**config.mk**
```make
export PLATFORM = asap7
export DESIGN_NAME = system_multisync
export DESIGN_NICKNAME = d
export VERILOG_FILES = /design/src/rtl/system_multisync.sv
export SDC_FILE = /design/constraint.sdc
export NUM_CORES = 1
export LEC_CHECK = 0
export BUFFER_PORTS_ARGS = -buffer_cell BUFx2_ASAP7_75t_R
export CORE_ASPECT_RATIO = 0.6
export CORE_MARGIN = 1.2
export CORE_UTILIZATION = 32
export CORNER = TC
export CTS_CLUSTER_SIZE = 40
export DETAILED_ROUTE_END_ITERATION = 12
export GPL_ROUTABILITY_DRIVEN = 1
export PLACE_DENSITY_LB_ADDON = 0.05
export SYNTH_ARGS = -nofsm -noshare
export SYNTH_HDL_FRONTEND = slang
export SYNTH_SLANG_ARGS = --single-unit
```
**constraint.sdc**
```tcl
# times in ps, capacitances in fF
create_clock -name clk -period 1320 [get_ports clk]
set_clock_uncertainty 15 [all_clocks]
set_input_delay 66 -clock clk [delete_from_list [all_inputs] [get_ports clk]]
set_output_delay 66 -clock clk [all_outputs]
set_load 1 [all_outputs]
```
**src/rtl/system_multisync.sv**
```systemverilog
// System/time command service: version and time queries, plus disciplining of
// system time against N_CHAN externally latched timesync channels.
module system_multisync #(
  parameter int CMD_BITS        = 8,
  parameter int CMD_GET_VERSION = 0,
  parameter int CMD_SYNC_TIME   = 1,
  parameter int CMD_GET_TIME    = 2,
  parameter int CMD_GET_LATCH   = 3,
  parameter int RSP_GET_VERSION = 0,
  parameter int RSP_GET_TIME    = 1,
  parameter int RSP_GET_LATCH   = 2,
  parameter int VERSION         = 2,
  parameter int N_CHAN          = 2,
  parameter int SYNC_STAGES     = 2
) (
  input  logic                clk,
  input  logic                rst,
  input  logic [31:0]         arg_data,
  output logic                arg_advance,
  input  logic [CMD_BITS-1:0] cmd,
  input  logic                cmd_ready,
  output logic                cmd_done,
  output logic [31:0]         param_data,
  output logic                param_write,
  input  logic [63:0]         time_in,
  output logic [63:0]         time_out,
  output logic                time_out_en,
  input  logic [N_CHAN-1:0]   timesync_pulse_in,
  input  logic [N_CHAN-1:0]   timesync_latch_in
);

  localparam int CH_W = (N_CHAN > 1) ? $clog2(N_CHAN) : 1;

  typedef enum logic [2:0] {IDLE, ARG1, ARG2, OUT1, OUT2, OUT3, DONE} state_t;

  state_t              state, state_nxt;
  logic [CMD_BITS-1:0] cmd_q, cmd_q_nxt;
  logic                bad_q, bad_nxt;
  logic [CH_W-1:0]     ch_q, ch_nxt;
  logic [31:0]         hold_hi, hold_nxt;
  logic [31:0]         tlo_q, tlo_nxt;
  logic [31:0]         param_data_nxt;
  logic                param_write_nxt, cmd_done_nxt, time_out_en_nxt;
  logic [63:0]         time_out_nxt;
  logic                adv_c;

  logic [N_CHAN-1:0]   pulse_sync [SYNC_STAGES];
  logic [N_CHAN-1:0]   latch_sync [SYNC_STAGES];
  logic [N_CHAN-1:0]   pulse_d, latch_d, pulse_evt, latch_evt, sync_clr;
  logic [63:0]         latched_time [N_CHAN];
  logic [N_CHAN-1:0]   latched, overrun;

  logic [63:0]         lt_arg, lt_ch;
  logic                lat_ch, ovr_ch, arg_bad;

  // Target plus the pipeline delay from pin edge to the time_out load
  function automatic logic [63:0] sync_target(input logic [63:0] now,
                                              input logic [63:0] stamp,
                                              input logic [63:0] target);
    return now - stamp + target + 64'(SYNC_STAGES + 2);
  endfunction

  function automatic logic [31:0] rsp_word(input logic [CMD_BITS-1:0] c);
    if (c == CMD_BITS'(CMD_GET_TIME))       return 32'(RSP_GET_TIME);
    else if (c == CMD_BITS'(CMD_GET_LATCH)) return 32'(RSP_GET_LATCH);
    else                                    return 32'(RSP_GET_VERSION);
  endfunction

  // Input synchronisers and edge-detect stage
  always_ff @(posedge clk or posedge rst) begin
    if (rst) begin
      for (int s = 0; s < SYNC_STAGES; s++) begin
        pulse_sync[s] <= '0;
        latch_sync[s] <= '0;
      end
      pulse_d <= '0;
      latch_d <= '0;
    end else begin
      pulse_sync[0] <= timesync_pulse_in;
      latch_sync[0] <= timesync_latch_in;
      for (int s = 1; s < SYNC_STAGES; s++) begin
        pulse_sync[s] <= pulse_sync[s-1];
        latch_sync[s] <= latch_sync[s-1];
      end
      pulse_d <= pulse_sync[SYNC_STAGES-1];
      latch_d <= latch_sync[SYNC_STAGES-1];
    end
  end

  assign pulse_evt = pulse_sync[SYNC_STAGES-1] ^ pulse_d;
  assign latch_evt = latch_sync[SYNC_STAGES-1] & ~latch_d;

  // Per-channel capture; a latch rise outranks a clear in the same cycle
  always_ff @(posedge clk or posedge rst) begin
    if (rst) begin
      for (int i = 0; i < N_CHAN; i++) latched_time[i] <= '0;
      latched <= '0;
      overrun <= '0;
    end else begin
      for (int i = 0; i < N_CHAN; i++) begin
        if (pulse_evt[i]) begin
          if (!latched[i]) latched_time[i] <= time_in;
          else             overrun[i]      <= 1'b1;
        end
        if (sync_clr[i]) begin
          latched[i] <= 1'b0;
          overrun[i] <= 1'b0;
        end
        if (latch_evt[i]) latched[i] <= 1'b1;
      end
    end
  end

  always_comb begin
    lt_arg = '0;
    lt_ch  = '0;
    lat_ch = 1'b0;
    ovr_ch = 1'b0;
    for (int i = 0; i < N_CHAN; i++) begin
      if (arg_data == 32'(i)) lt_arg = latched_time[i];
      if (ch_q == CH_W'(i)) begin
        lt_ch  = latched_time[i];
        lat_ch = latched[i];
        ovr_ch = overrun[i];
      end
    end
  end

  assign arg_bad = (arg_data >= 32'(N_CHAN));

  always_comb begin
    state_nxt       = state;
    cmd_q_nxt       = cmd_q;
    bad_nxt         = bad_q;
    ch_nxt          = ch_q;
    hold_nxt        = hold_hi;
    tlo_nxt         = tlo_q;
    param_data_nxt  = param_data;
    param_write_nxt = param_write;
    cmd_done_nxt    = 1'b0;
    time_out_nxt    = time_out;
    time_out_en_nxt = 1'b0;
    sync_clr        = '0;
    adv_c           = 1'b0;
    case (state)
      IDLE: begin
        if (cmd_ready && !cmd_done) begin
          cmd_q_nxt = cmd;
          if (cmd == CMD_BITS'(CMD_GET_VERSION)) begin
            param_data_nxt  = 32'(VERSION);
            param_write_nxt = 1'b1;
            state_nxt       = DONE;
          end else if (cmd == CMD_BITS'(CMD_GET_TIME)) begin
            param_data_nxt  = time_in[31:0];
            hold_nxt        = time_in[63:32];
            param_write_nxt = 1'b1;
            state_nxt       = OUT1;
          end else if (cmd == CMD_BITS'(CMD_GET_LATCH)) begin
            adv_c           = 1'b1;
            ch_nxt          = arg_data[CH_W-1:0];
            bad_nxt         = arg_bad;
            param_data_nxt  = lt_arg[31:0];
            hold_nxt        = lt_arg[63:32];
            param_write_nxt = 1'b1;
            state_nxt       = OUT1;
          end else if (cmd == CMD_BITS'(CMD_SYNC_TIME)) begin
            adv_c     = 1'b1;
            ch_nxt    = arg_data[CH_W-1:0];
            bad_nxt   = arg_bad;
            state_nxt = ARG1;
          end else begin
            cmd_done_nxt = 1'b1;
          end
        end
      end
      ARG1: begin
        adv_c     = 1'b1;
        tlo_nxt   = arg_data;
        state_nxt = ARG2;
      end
      ARG2: begin
        adv_c = 1'b1;
        if (!bad_q) begin
          time_out_nxt    = sync_target(time_in, lt_ch, {arg_data, tlo_q});
          time_out_en_nxt = 1'b1;
          for (int i = 0; i < N_CHAN; i++) sync_clr[i] = (ch_q == CH_W'(i));
        end
        cmd_done_nxt = 1'b1;
        state_nxt    = IDLE;
      end
      OUT1: begin
        param_data_nxt  = hold_hi;
        param_write_nxt = 1'b1;
        state_nxt       = (cmd_q == CMD_BITS'(CMD_GET_LATCH)) ? OUT2 : DONE;
      end
      OUT2: begin
        param_data_nxt  = bad_q ? 32'h4 : {30'b0, ovr_ch, lat_ch};
        param_write_nxt = 1'b1;
        state_nxt       = DONE;
      end
      DONE: begin
        param_data_nxt  = rsp_word(cmd_q);
        param_write_nxt = 1'b0;
        cmd_done_nxt    = 1'b1;
        state_nxt       = IDLE;
      end
      default: state_nxt = IDLE;
    endcase
  end

  assign arg_advance = adv_c & ~rst;

  // Control and output registers
  always_ff @(posedge clk or posedge rst) begin
    if (rst) begin
      state       <= IDLE;
      cmd_q       <= '0;
      bad_q       <= 1'b0;
      param_data  <= '0;
      param_write <= 1'b0;
      cmd_done    <= 1'b0;
      time_out    <= '0;
      time_out_en <= 1'b0;
    end else begin
      state       <= state_nxt;
      cmd_q       <= cmd_q_nxt;
      bad_q       <= bad_nxt;
      param_data  <= param_data_nxt;
      param_write <= param_write_nxt;
      cmd_done    <= cmd_done_nxt;
      time_out    <= time_out_nxt;
      time_out_en <= time_out_en_nxt;
    end
  end

  always_ff @(posedge clk) begin
    ch_q    <= ch_nxt;
    hold_hi <= hold_nxt;
    tlo_q   <= tlo_nxt;
  end

endmodule

```
==> results.md, run 1 <==
- Area growth syn-to-layout: 10.96%
- Synth Register Bits: 320
- CP Capture Type: flip-flop
- DIE AREA: 1357 sq um
- CP Launch Type: flip-flop
- CTS resizes: 0
- Core area: 1172 sq um
- Final setup viols: 0
- CTS H-tree lvls: 1
- CP bufs+invs: 2
- Worst-path clk slew: around 18 ps
- Vias per cell: 8.273
- Vias in the first global route: 26230
- Worst Path Arrival: ~1000 ps
- Die Ht: 29.02 um
- # port buffers: 210
- Postcts setup bufs: 0
- Synthesized area per cell: between 0.1 and 0.15 sq um
- CTS Buf Count: 20
- Seq/Total Area, Yosys: 30.59%
- First-pass GRT wire length: 17.67 mm
- Critical path's slowest cell: FAx1
- Slew @ Worst Pin: between 300 and 400 ps
- Slew margin rel.: -8.254%
- Setup CP Type: flip-flop to flip-flop
- Post-DRT Antenna Nets: 0
- Residual DRC: 0
- Fin Setup TNS: 0 ps
- Largest net degree at the start of global routing: 91
- WL/cell: approximately 3.5 um
- Dpl cell area: 400.3 sq um
- Netlist cell types: between 40 and 50
- RSZ-0062 raised after global routing: false
- Period utilisation layout: approximately 70%
- CTS Root Cell: BUFx16f
- Worst hold path type: input pin to flip-flop
- Crit path max fanout: 36
- Hold_buf cts: 100
- Period minus WS final: 926.2 ps
- GRT Total Usage: 10.83%
- Power per Cell Area: 3878 nW/um^2
- Net Sw Frac: between 40% and 50%
- Top delay family on crit path: compound AO/OA/AOI/OAI gates
- Main flop type after synthesis: DFFASRHQNx1
- Status: finished with violations
- Max Cap Viol: 0
- Leak pwr: 336.3 nW
- Worst endpoint required time: 1380 ps
- Most frequent cells in the layout: AO21x1, BUFx2, INVx1
- Gp weighted congestion: 0.5973
- HP Start: time_in[29]
- Cell count after synthesis: 2979
- Failing checks: slew limit
- Via count: 30200
- CP max stage delay: 175 ps
- VDD IR max: 1408 uV
- Final Hold Viols: 0
- Rows: 98
- GRT overflow: 0
- I/O Pins: 211
- Nets@finish: 3565
- Pre-antenna DRT Iters: 4
- Synth async-reset ratio: between 70% and 80%
- Share of cells above drive strength 1: 37.90%
- Netlist Area Pre-Place: 377.9 sq um
- Post-route cell area: 419.4 sq um
- Hpwl dp: 9.642 mm
- Slew Limit Fails: 25
- Antenna cells: 0
- Reg power frac: 21.3%
- Crit path launch: ch_q$_DFFE_PP_
- Reg2Reg Launch Point: ch_q$_DFFE_PP_
- Starting Density: about a third
- Combinational power share: 60.3%
- Max Fclk: 1.080 GHz
- Skew-Pair Late Insertion Delay: between 80 and 90 ps
- Clock sink count: 320
- Clock power share: 18.4%
- TritonCTS clock tree: built
- Commonest non-fill, non-tap cell in the layout: AO21x1
- Cell chain of the critical path: BUFx3, BUFx3, AND2x2, AO21x1, FAx1, FAx1, AO32x1, AO31x2, AO21x1, OAI21x1, AOI21x1, AO221x1, AO21x2, AO211x2, OA211x2
- Die Span X: between 40 and 50 um
- Psw: 0.6615 mW
- Routed wire length: 12.66 mm
- Synth Warn #: 1
- P_int: 0.9644 mW
- CTS Buffer Depth: 3
- DRT iter0 DRCs: 738
==> cell usage after synthesis, drive strengths merged, types with 65 or more instances <==
cell type,instances,area [sq um]
DFFASRHQN,255,96.67
INV,298,13.05
NOR2,153,13.38
DFFHQN,65,18.95
OA21,240,24.49
OA211,117,13.65
BUF,203,14.90
AOI21,70,8.165
AND3,77,6.736
XNOR2,139,22.35
AND2,209,18.28
AO21,384,33.61
OAI21,98,11.43
NAND2,199,17.41
OR3,65,5.686
==> through the flow <==
stage	std cells	setup slack (ps)	total power [mW]	utilization [%]	hold slack (ps)
6_report	3650	393.8	1.626	35.79	6.821
5_1_grt	3650	372.0	1.686	35.79	1.151
4_1_cts	3649	416.8	1.630	35.76	0.07014
3_5_place_dp	3513	421.2	1.323	34.16	32.69
3_3_place_gp	3510	426.3	1.317	34.07	32.12
2_1_floorplan	3233	535.4	1.182	-	31.63
==> worst paths after layout <==
check / to / slack, ps / depth (start not counted)
max in group asynchronous: time_out[45]$_DFFE_PP0P_ / 977 / 7
min in group asynchronous: cmd_q[1]$_DFFE_PP0P_ / 11 / 3
worst min register to register: latch_sync[0]$_DFF_PP0_ / 28 / 1
worst max-delay path: time_out[50]$_DFFE_PP0P_ / 394 / 15
worst min-delay path: latched_time[93]$_DFFE_PP0P_ / 7 / 2
worst max register to register: time_out[50]$_DFFE_PP0P_ / 394 / 15
==> power by group through the flow <==
stage,logic [mW],registers [mW],clock network (mW)
6_report,0.981,0.346,0.299
5_1_grt,1.02,0.349,0.314
4_1_cts,0.979,0.346,0.305
3_5_place_dp,0.971,0.352,0
3_3_place_gp,0.965,0.352,0
2_1_floorplan,0.833,0.349,0
==> per-layer routing <==
metal	routed length [um]	global-route usage, %	part of all wire [%]	vias to the layer above
M4	1265	3.811	10	256
M6	0	0	0	0
M7	0	0	0	-
M5	299	1.477	2.4	0
M1	-	-	-	10490
M3	5693	20.69	45	1816
M2	5401	26.94	43	17640
==> registers in the layout (all words and copies together) (netlist names) <==
register and cells:
latched_time 128, time_out 64, hold_hi 32, param_data 32, tlo_q 32, cmd_q 8
latch_sync 4, pulse_sync 4, state 3, latch_d 2, latched 2, overrun 2
pulse_d 2, bad_q 1, ch_q 1, cmd_done 1, param_write 1, time_out_en 1
==> area by class of cell <==
class | count | area (sq um)
Clock inverter | 8 | 1.021
Multi-Input combinational cell | 2157 | 234.3
Timing Repair Buffer | 338 | 26.59
Fill cell | 5740 | 752.3
Sequential cell | 320 | 115.6
Clock buffer | 28 | 10.35
Tap cell | 246 | 7.173
Inverter | 298 | 13.11
Tie cell | 255 | 11.15
==> cell families (layout without fill, tap and decap cells) <==
group,count (synthesis),after routing,share of synthesized area (%)
buf+inv,501,672,7.395
fa+ha+maj,92,92,4.429
other cells,1,255,0.01157
xor+xnor,203,203,8.630
simple gates,844,844,20.10
compound gates,1018,1018,28.84
flops,320,320,30.59
No activity file was read; power rests on OpenSTA's default activity.
==> run 2: changes to the inputs <==
- ABC_AREA: unset -> 1
- clock period: 1320 -> 835 ps (I/O delays scaled with it)
==> results.md, run 2 <==
- VDD IR max: 2670 uV (+90%)
- Post-DRT Antenna Nets: 0 (unchanged)
- Cell count after synthesis: 2804 (-5.9%)
- Netlist cell types: 38 (-14%)
- Crit path setup slack, layout: 109.4 ps (-284.4 ps)
- CP Capture Type: flip-flop
- Crit path max fanout: 45 (+25%)
- Rows: 94 (-4.1%)
- CP Launch Type: flip-flop
- Worst endpoint required time: 876 ps (-505 ps)
- Synthesized area per cell: 0.1249 sq um (-1.5%)
- M4 Routed Length: 1.097 mm (-13%)
- Final core occ: 37.72% (+1.9 points)
- Slew @ Worst Pin: 282.5 ps (-63.94 ps)
- DIE AREA: 1264 sq um (-6.8%)
- CTS Root Cell: BUFx16f
- GRT Total Usage: 11.22% (+0.39 points)
- Starting Density: 32.35% (+0.097 points)
- First-pass GRT wire length: 17.05 mm (-3.5%)
- Area growth syn-to-layout: 16.59%
- Share of cells above drive strength 1: 30.20% (-7.7 points)
- Die Span X: 45.11 um (-3.5%)
- Synth Register Bits: 320 (unchanged)
- Final Hold Viols: 0 (unchanged)
- # port buffers: 210 (unchanged)
- Core area: 1083 sq um (-7.6%)
- Largest net degree at the start of global routing: 87 (-4.4%)
- Biggest register: latched_time
- WL/cell: 3.273 um (-5.6%)
- Worst-path clk slew: 16 ps (-2 ps)
- Hpwl dp: 9.217 mm (-4.4%)
- RSZ-0062 raised after global routing: false
- Largest area contributor in the netlist: DFFASRHQNx1
- Gp weighted congestion: 0.6110 (+2.3%)
- Worst Path Arrival: 766 ps (-220 ps)
- Max reg flops: 128 (unchanged)
- Slew margin rel.: 11.73% (+20 points)
- Setup CP Type: flip-flop to flip-flop
- Slew Limit Fails: 0 (-100%)
- Synth cell count leaders: INVx1, NOR2x1, AO21x1
- Synth Warn #: 1 (unchanged)
- I/O Pins: 211 (unchanged)
- Seq/Total Area, Yosys: 33.01% (+2.4 points)
- Fin Setup TNS: 0 ps (unchanged)
- GRT overflow: 0 (unchanged)
- CTS H-tree lvls: 1 (unchanged)
- Main flop type after synthesis: DFFASRHQNx1
- Hold WS: 4.320 ps (-2.501 ps)
- Clock sink count: 320 (unchanged)
- Skew-Pair Late Insertion Delay: 86 ps (about the same)
- Residual DRC: 0 (unchanged)
- Top Registers: latched_time: 128 flops, time_out: 64 flops
- CTS Buf Count: 20 (unchanged)
- Power per Cell Area: 6032 nW/um^2 (+56%)
- Netlist Area Pre-Place: 350.3 sq um (-7.3%)
- Leak pwr: 324.4 nW (-3.5%)
- Antenna cells: 0 (unchanged)
- Most frequent cells in the layout: BUFx2, INVx1, NOR2x1
- TritonCTS clock tree: built
- Final setup viols: 0 (unchanged)
- Period utilisation layout: 86.90% (+17 points)
- Max Cap Viol: 0 (unchanged)
- Post-synth top area share: 27.60% (+2.0 points)
- Vias per cell: 7.633 (-7.7%)
- Vias in the first global route: 24990 (-4.7%)
- Period minus WS final: 725.6 ps (-200.6 ps)
- Synth area leaders: DFFASRHQNx1, NOR2x1, AO21x1
- Count leader, synth: INVx1
- Die Ht: 28.03 um (-3.4%)
- CTS resizes: 0 (unchanged)
- Commonest non-fill, non-tap cell in the layout: BUFx2
- Nets@finish: 3638 (+2.0%)
- Synth async-reset ratio: 79.69% (unchanged)
- Top Metal Used: M5
- M3 wire length: 5.160 mm (-9.4%)
- Max Fclk: 1.378 GHz (+28%)
- Routed wire length: 12.15 mm (-4.0%)
- Status: finished, final reports clean
- Pre-antenna DRT Iters: 4 (unchanged)
- CTS Buffer Depth: 3 (unchanged)
- Power Total: 2.464 mW (+51%)
- Post-route M2 wirelength: 5.603 mm (+3.7%)
- Worst hold path type: input pin to flip-flop
- DRT iter0 DRCs: 562 (-24%)
- Pre-CTS WS: 122.4 ps (-298.8 ps)
- Via count: 28340 (-6.1%)
==> run 2: cell count changes after synthesis, moves of 62 or more <==
cell / previous run / this run
NOR2x1: 153 / 313
XNOR2x2: 135 / 44
OAI21x1: 98 / 184
BUFx2: 200 / 109
AOI21x1: 70 / 134
AND2x2: 209 / 147
AO21x1: 383 / 308
INVx1: 297 / 439
OA21x2: 240 / 174
OA211x2: 117 / 1
==> run 2: critical path, stage by stage, from the launching register on <==
cell and delay (ps):
DFFHQNx2 86, INVx4 52, BUFx3 63, AO21x1 34, FAx1 67, XOR2x2 49, AND3x1 29, INVx1 17
NAND2x1 31, NOR2x1 34, NAND2x1 32, NOR2x1 29, AOI21x1 21, OAI21x1 15, AOI21x1 20, XOR2x2 33
OAI21x1 12
==> run 2: cell type report <==
cell class,instances,area [sq um]
Clock buffer,30,10.72
Inverter,441,19.49
Timing Repair Buffer,493,36.84
Tap cell,236,6.882
Tie cell,255,11.15
Fill cell,5684,674.3
Multi-Input combinational cell,1932,207.2
Clock inverter,6,0.4811
Sequential cell,320,115.6
==> run 2: power breakdown <==
part / internal, mW / switching, mW / total [mW]
clock network: 0.289 / 0.182 / 0.471
registers: 0.489 / 0.0635 / 0.553
logic: 0.614 / 0.826 / 1.44
total: 1.39 / 1.07 / 2.46
==> run 2: kinds of logic (layout without fill, tap and decap cells) <==
logic type,count (synthesis),count (layout),synth area share [%]
flip-flops,320,320,33.01
AND/OR/NAND/NOR,816,816,20.87
AO/OA/AOI/OAI,876,876,26.48
adder cells (fa/ha/maj),66,66,3.804
other,1,255,0.01249
buffers and inverters,551,970,7.833
XOR/XNOR,174,174,7.987
==> run 2: repair_timing <==
item | CTS | global route
endpoints found under the setup margin | 0 | 0
setup buffers | 0 | 0
hold endpoints to repair | 264 | 0
hold buffers | 257 | 0
==> run 2: metrics by stage <==
stage,cells,area (sq um)
finish,3713,408.4
global route,3713,408.4
CTS,3713,408.4
detailed placement,3420,378.5
global placement,3420,378.5
floorplan,3058,361.4
==> run 2: path summary, 6_finish.rpt <==
kind | from | end | slack, ps | cells past startpoint
worst min register to register | pulse_sync[2]$_DFF_PP0_ | pulse_sync[0]$_DFF_PP0_ | 32 | 1
worst min-delay path | arg_data[11] | tlo_q[11]$_DFFE_PP_ | 4 | 3
max in group asynchronous | rst | time_out[52]$_DFFE_PP0P_ | 590 | 6
worst max register to register | ch_q$_DFFE_PP_ | time_out[58]$_DFFE_PP0P_ | 109 | 16
min in group asynchronous | rst | latched_time[8]$_DFFE_PP0P_ | 6 | 5
worst max-delay path | ch_q$_DFFE_PP_ | time_out[58]$_DFFE_PP0P_ | 109 | 16
==> run 2: routing by layer <==
metal | track usage (%) | vias to the layer above
M5 | 1.596 | 0
M4 | 2.836 | 200
M6 | 0 | 0
M2 | 30.64 | 16470
M7 | 0 | -
M3 | 20.06 | 1760
M1 | - | 9910
==> run 3: changes to the inputs <==
--- a/config.mk
+++ b/config.mk
@@ -16,4 +16,5 @@
 export GPL_ROUTABILITY_DRIVEN = 1
 export PLACE_DENSITY_LB_ADDON = 0.05
+export SLEW_MARGIN = 15
 export SYNTH_ARGS = -nofsm -noshare
 export SYNTH_HDL_FRONTEND = slang
==> constraint.sdc (replaced) <==
# times in ps, capacitances in fF
create_clock -name clk -period 906 [get_ports clk]
set_clock_uncertainty 15 [all_clocks]
set_input_delay 45.3 -clock clk [delete_from_list [all_inputs] [get_ports clk]]
set_output_delay 45.3 -clock clk [all_outputs]
set_load 2 [all_outputs]
==> results.md, run 3 (synthesized netlist as in run 2, its figures left out) <==
- Status: finished, final reports clean
- Crit path max fanout: 54 (+20%)
- Largest net degree at the start of global routing: 129 (+48%)
- Post-DRT Antenna Nets: 0 (unchanged)
- Slew @ Worst Pin: 259.5 ps (-22.97 ps)
- Reg2Reg Launch Point: ch_q$_DFFE_PP_
- CTS H-tree lvls: 1 (unchanged)
- Hpwl dp: 9.097 mm (-1.3%)
- DRT iter0 DRCs: 510 (-9.3%)
- GRT overflow: 0 (unchanged)
- Vias in the first global route: 24680 (-1.2%)
- Die Ht: 28.03 um (unchanged)
- First-pass GRT wire length: 16.81 mm (-1.4%)
- Period minus WS final: 737.6 ps (+12.01 ps)
- Crit path launch: ch_q$_DFFE_PP_
- Antenna cells: 0 (unchanged)
- Final Hold Viols: 0 (unchanged)
- # port buffers: 210 (unchanged)
- CP Launch Type: flip-flop
- RSZ-0062 raised after global routing: false
- CTS Buf Count: 20 (unchanged)
- DIE AREA: 1264 sq um (unchanged)
- CTS Buffer Depth: 3 (unchanged)
- Worst Path Arrival: 778 ps (+12 ps)
- Die Span X: 45.11 um (unchanged)
- Leak pwr: 324.8 nW (+0.13%)
- Skew-Pair Late Insertion Delay: 86 ps (about the same)
- Postcts setup bufs: 0 (unchanged)
- Worst-path clk slew: 16 ps (about the same)
- Worst hold path type: input pin to flip-flop
- Hold WS: 8.706 ps (+4.386 ps)
- Rows: 94 (unchanged)
- Clock sink count: 320 (unchanged)
- HP Start: arg_data[0]
- Pre-antenna DRT Iters: 4 (unchanged)
- Core area: 1083 sq um (unchanged)
- Routed wire length: 11.99 mm (-1.4%)
- CP Capture Type: flip-flop
- Setup CP Type: flip-flop to flip-flop
- Via count: 28090 (-0.90%)
- TritonCTS clock tree: built
- GRT Total Usage: 11.07% (-0.16 points)
- Share of cells above drive strength 1: 29.62% (-0.58 points)
- Top Registers: latched_time: 128 flops, time_out: 64 flops
- Period utilisation layout: 81.41% (-5.5 points)
- Nets@finish: 3609 (-0.80%)
- WL/cell: 3.255 um (-0.55%)
- Slew Limit Fails: 0 (unchanged)
- Max Cap Viol: 0 (unchanged)
- Slew margin rel.: 18.90% (+7.2 points)
- Area growth syn-to-layout: 16.24%
- Most frequent cells in the layout: BUFx2, INVx1, NOR2x1
- Commonest non-fill, non-tap cell in the layout: BUFx2
- Final setup viols: 0 (unchanged)
- Max reg flops: 128 (unchanged)
- I/O Pins: 211 (unchanged)
- Residual DRC: 0 (unchanged)
- Biggest register: latched_time
- Worst endpoint required time: 946 ps (+71 ps)
- CTS Root Cell: BUFx16f
- VDD IR max: 2199 uV (-18%)
- Max Fclk: 1.356 GHz (-1.6%)
- Starting Density: 32.35% (unchanged)
- Gp weighted congestion: 0.6039 (-1.2%)
- Fin Setup TNS: 0 ps (unchanged)
- Power per Cell Area: 5541 nW/um^2 (-8.2%)
- Vias per cell: 7.626 (about the same)
## run 3: cell count changes in the layout (fill, tap and decap cells not counted), moves of 2 or more
cell	before	now
BUFx3	17	13
BUFx4f	3	1
BUFx2	470	446
BUFx6f	9	3
BUFx8	0	2
BUFx10	0	6
## run 3: layer usage
layer | wire length, um | GRT usage (%) | up-vias | share of wire, %
M7 | 0 | 0 | - | 0
M6 | 0 | 0 | 0 | 0
M5 | 290 | 1.621 | 0 | 2.4
M4 | 1243 | 3.836 | 212 | 10
M3 | 5105 | 19.91 | 1672 | 43
M2 | 5348 | 29.05 | 16350 | 45
M1 | - | - | 9850 | -
## run 3: worst max-delay path, stage by stage (launching register included)
cell and delay [ps]:
DFFHQNx2 101, INVx4 79, AO21x1 41, FAx1 89, FAx1 123, AND2x2 52, AND2x2 25, INVx1 13
NOR2x1 16, INVx1 15, OAI21x1 22, AOI21x1 37, OAI21x1 21, XOR2x2 32, OAI21x1 12
## run 3: repair_timing
| item | in CTS | in global routing |
|---|---|---|
| gates resized for setup | 0 | 0 |
| hold endpoints to repair | 265 | 0 |
| hold buffers | 231 | 0 |
## run 3: through the flow
stage                     total power, mW  worst slack (ps)  utilization [%]  cells  instance area (sq um)
after detailed placement            1.821             171.1            34.92   3414                  378.1
after CTS                           2.263             172.2            37.49   3680                  405.9
after floorplan                     1.612             246.6                -   3058                  361.4
after global routing                2.339             133.3            37.61   3683                  407.2
after global placement              1.821             176.0            34.92   3414                  378.1
final                               2.256             168.4            37.61   3683                  407.2
## run 3: where the power goes
group          internal [mW]  switching [mW]
Clock                  0.258           0.164
Combinational          0.561           0.762
Sequential             0.451          0.0589
## run 3: cell type report
type	instances	area, sq um
inverters	441	19.49
multi-input cells	1932	207.2
tie cells	255	11.15
clock buffers	32	10.51
well taps	236	6.882
flip-flops and latches	320	115.6
clock inverters	3	0.4666
repair buffers	464	35.85
fillers	5594	675.5
## run 3: worst paths after layout
| kind | cells after the start | slack [ps] | to |
|---|---|---|---|
| worst min register to register | 1 | 25 | pulse_sync[1]$_DFF_PP0_ |
| worst max-delay path | 14 | 168 | time_out[55]$_DFFE_PP0P_ |
| worst max register to register | 14 | 168 | time_out[55]$_DFFE_PP0P_ |
| worst min-delay path | 3 | 9 | tlo_q[0]$_DFFE_PP_ |
| max in group asynchronous | 7 | 680 | time_out[54]$_DFFE_PP0P_ |
| min in group asynchronous | 5 | 16 | param_data[26]$_DFFE_PP0P_ |
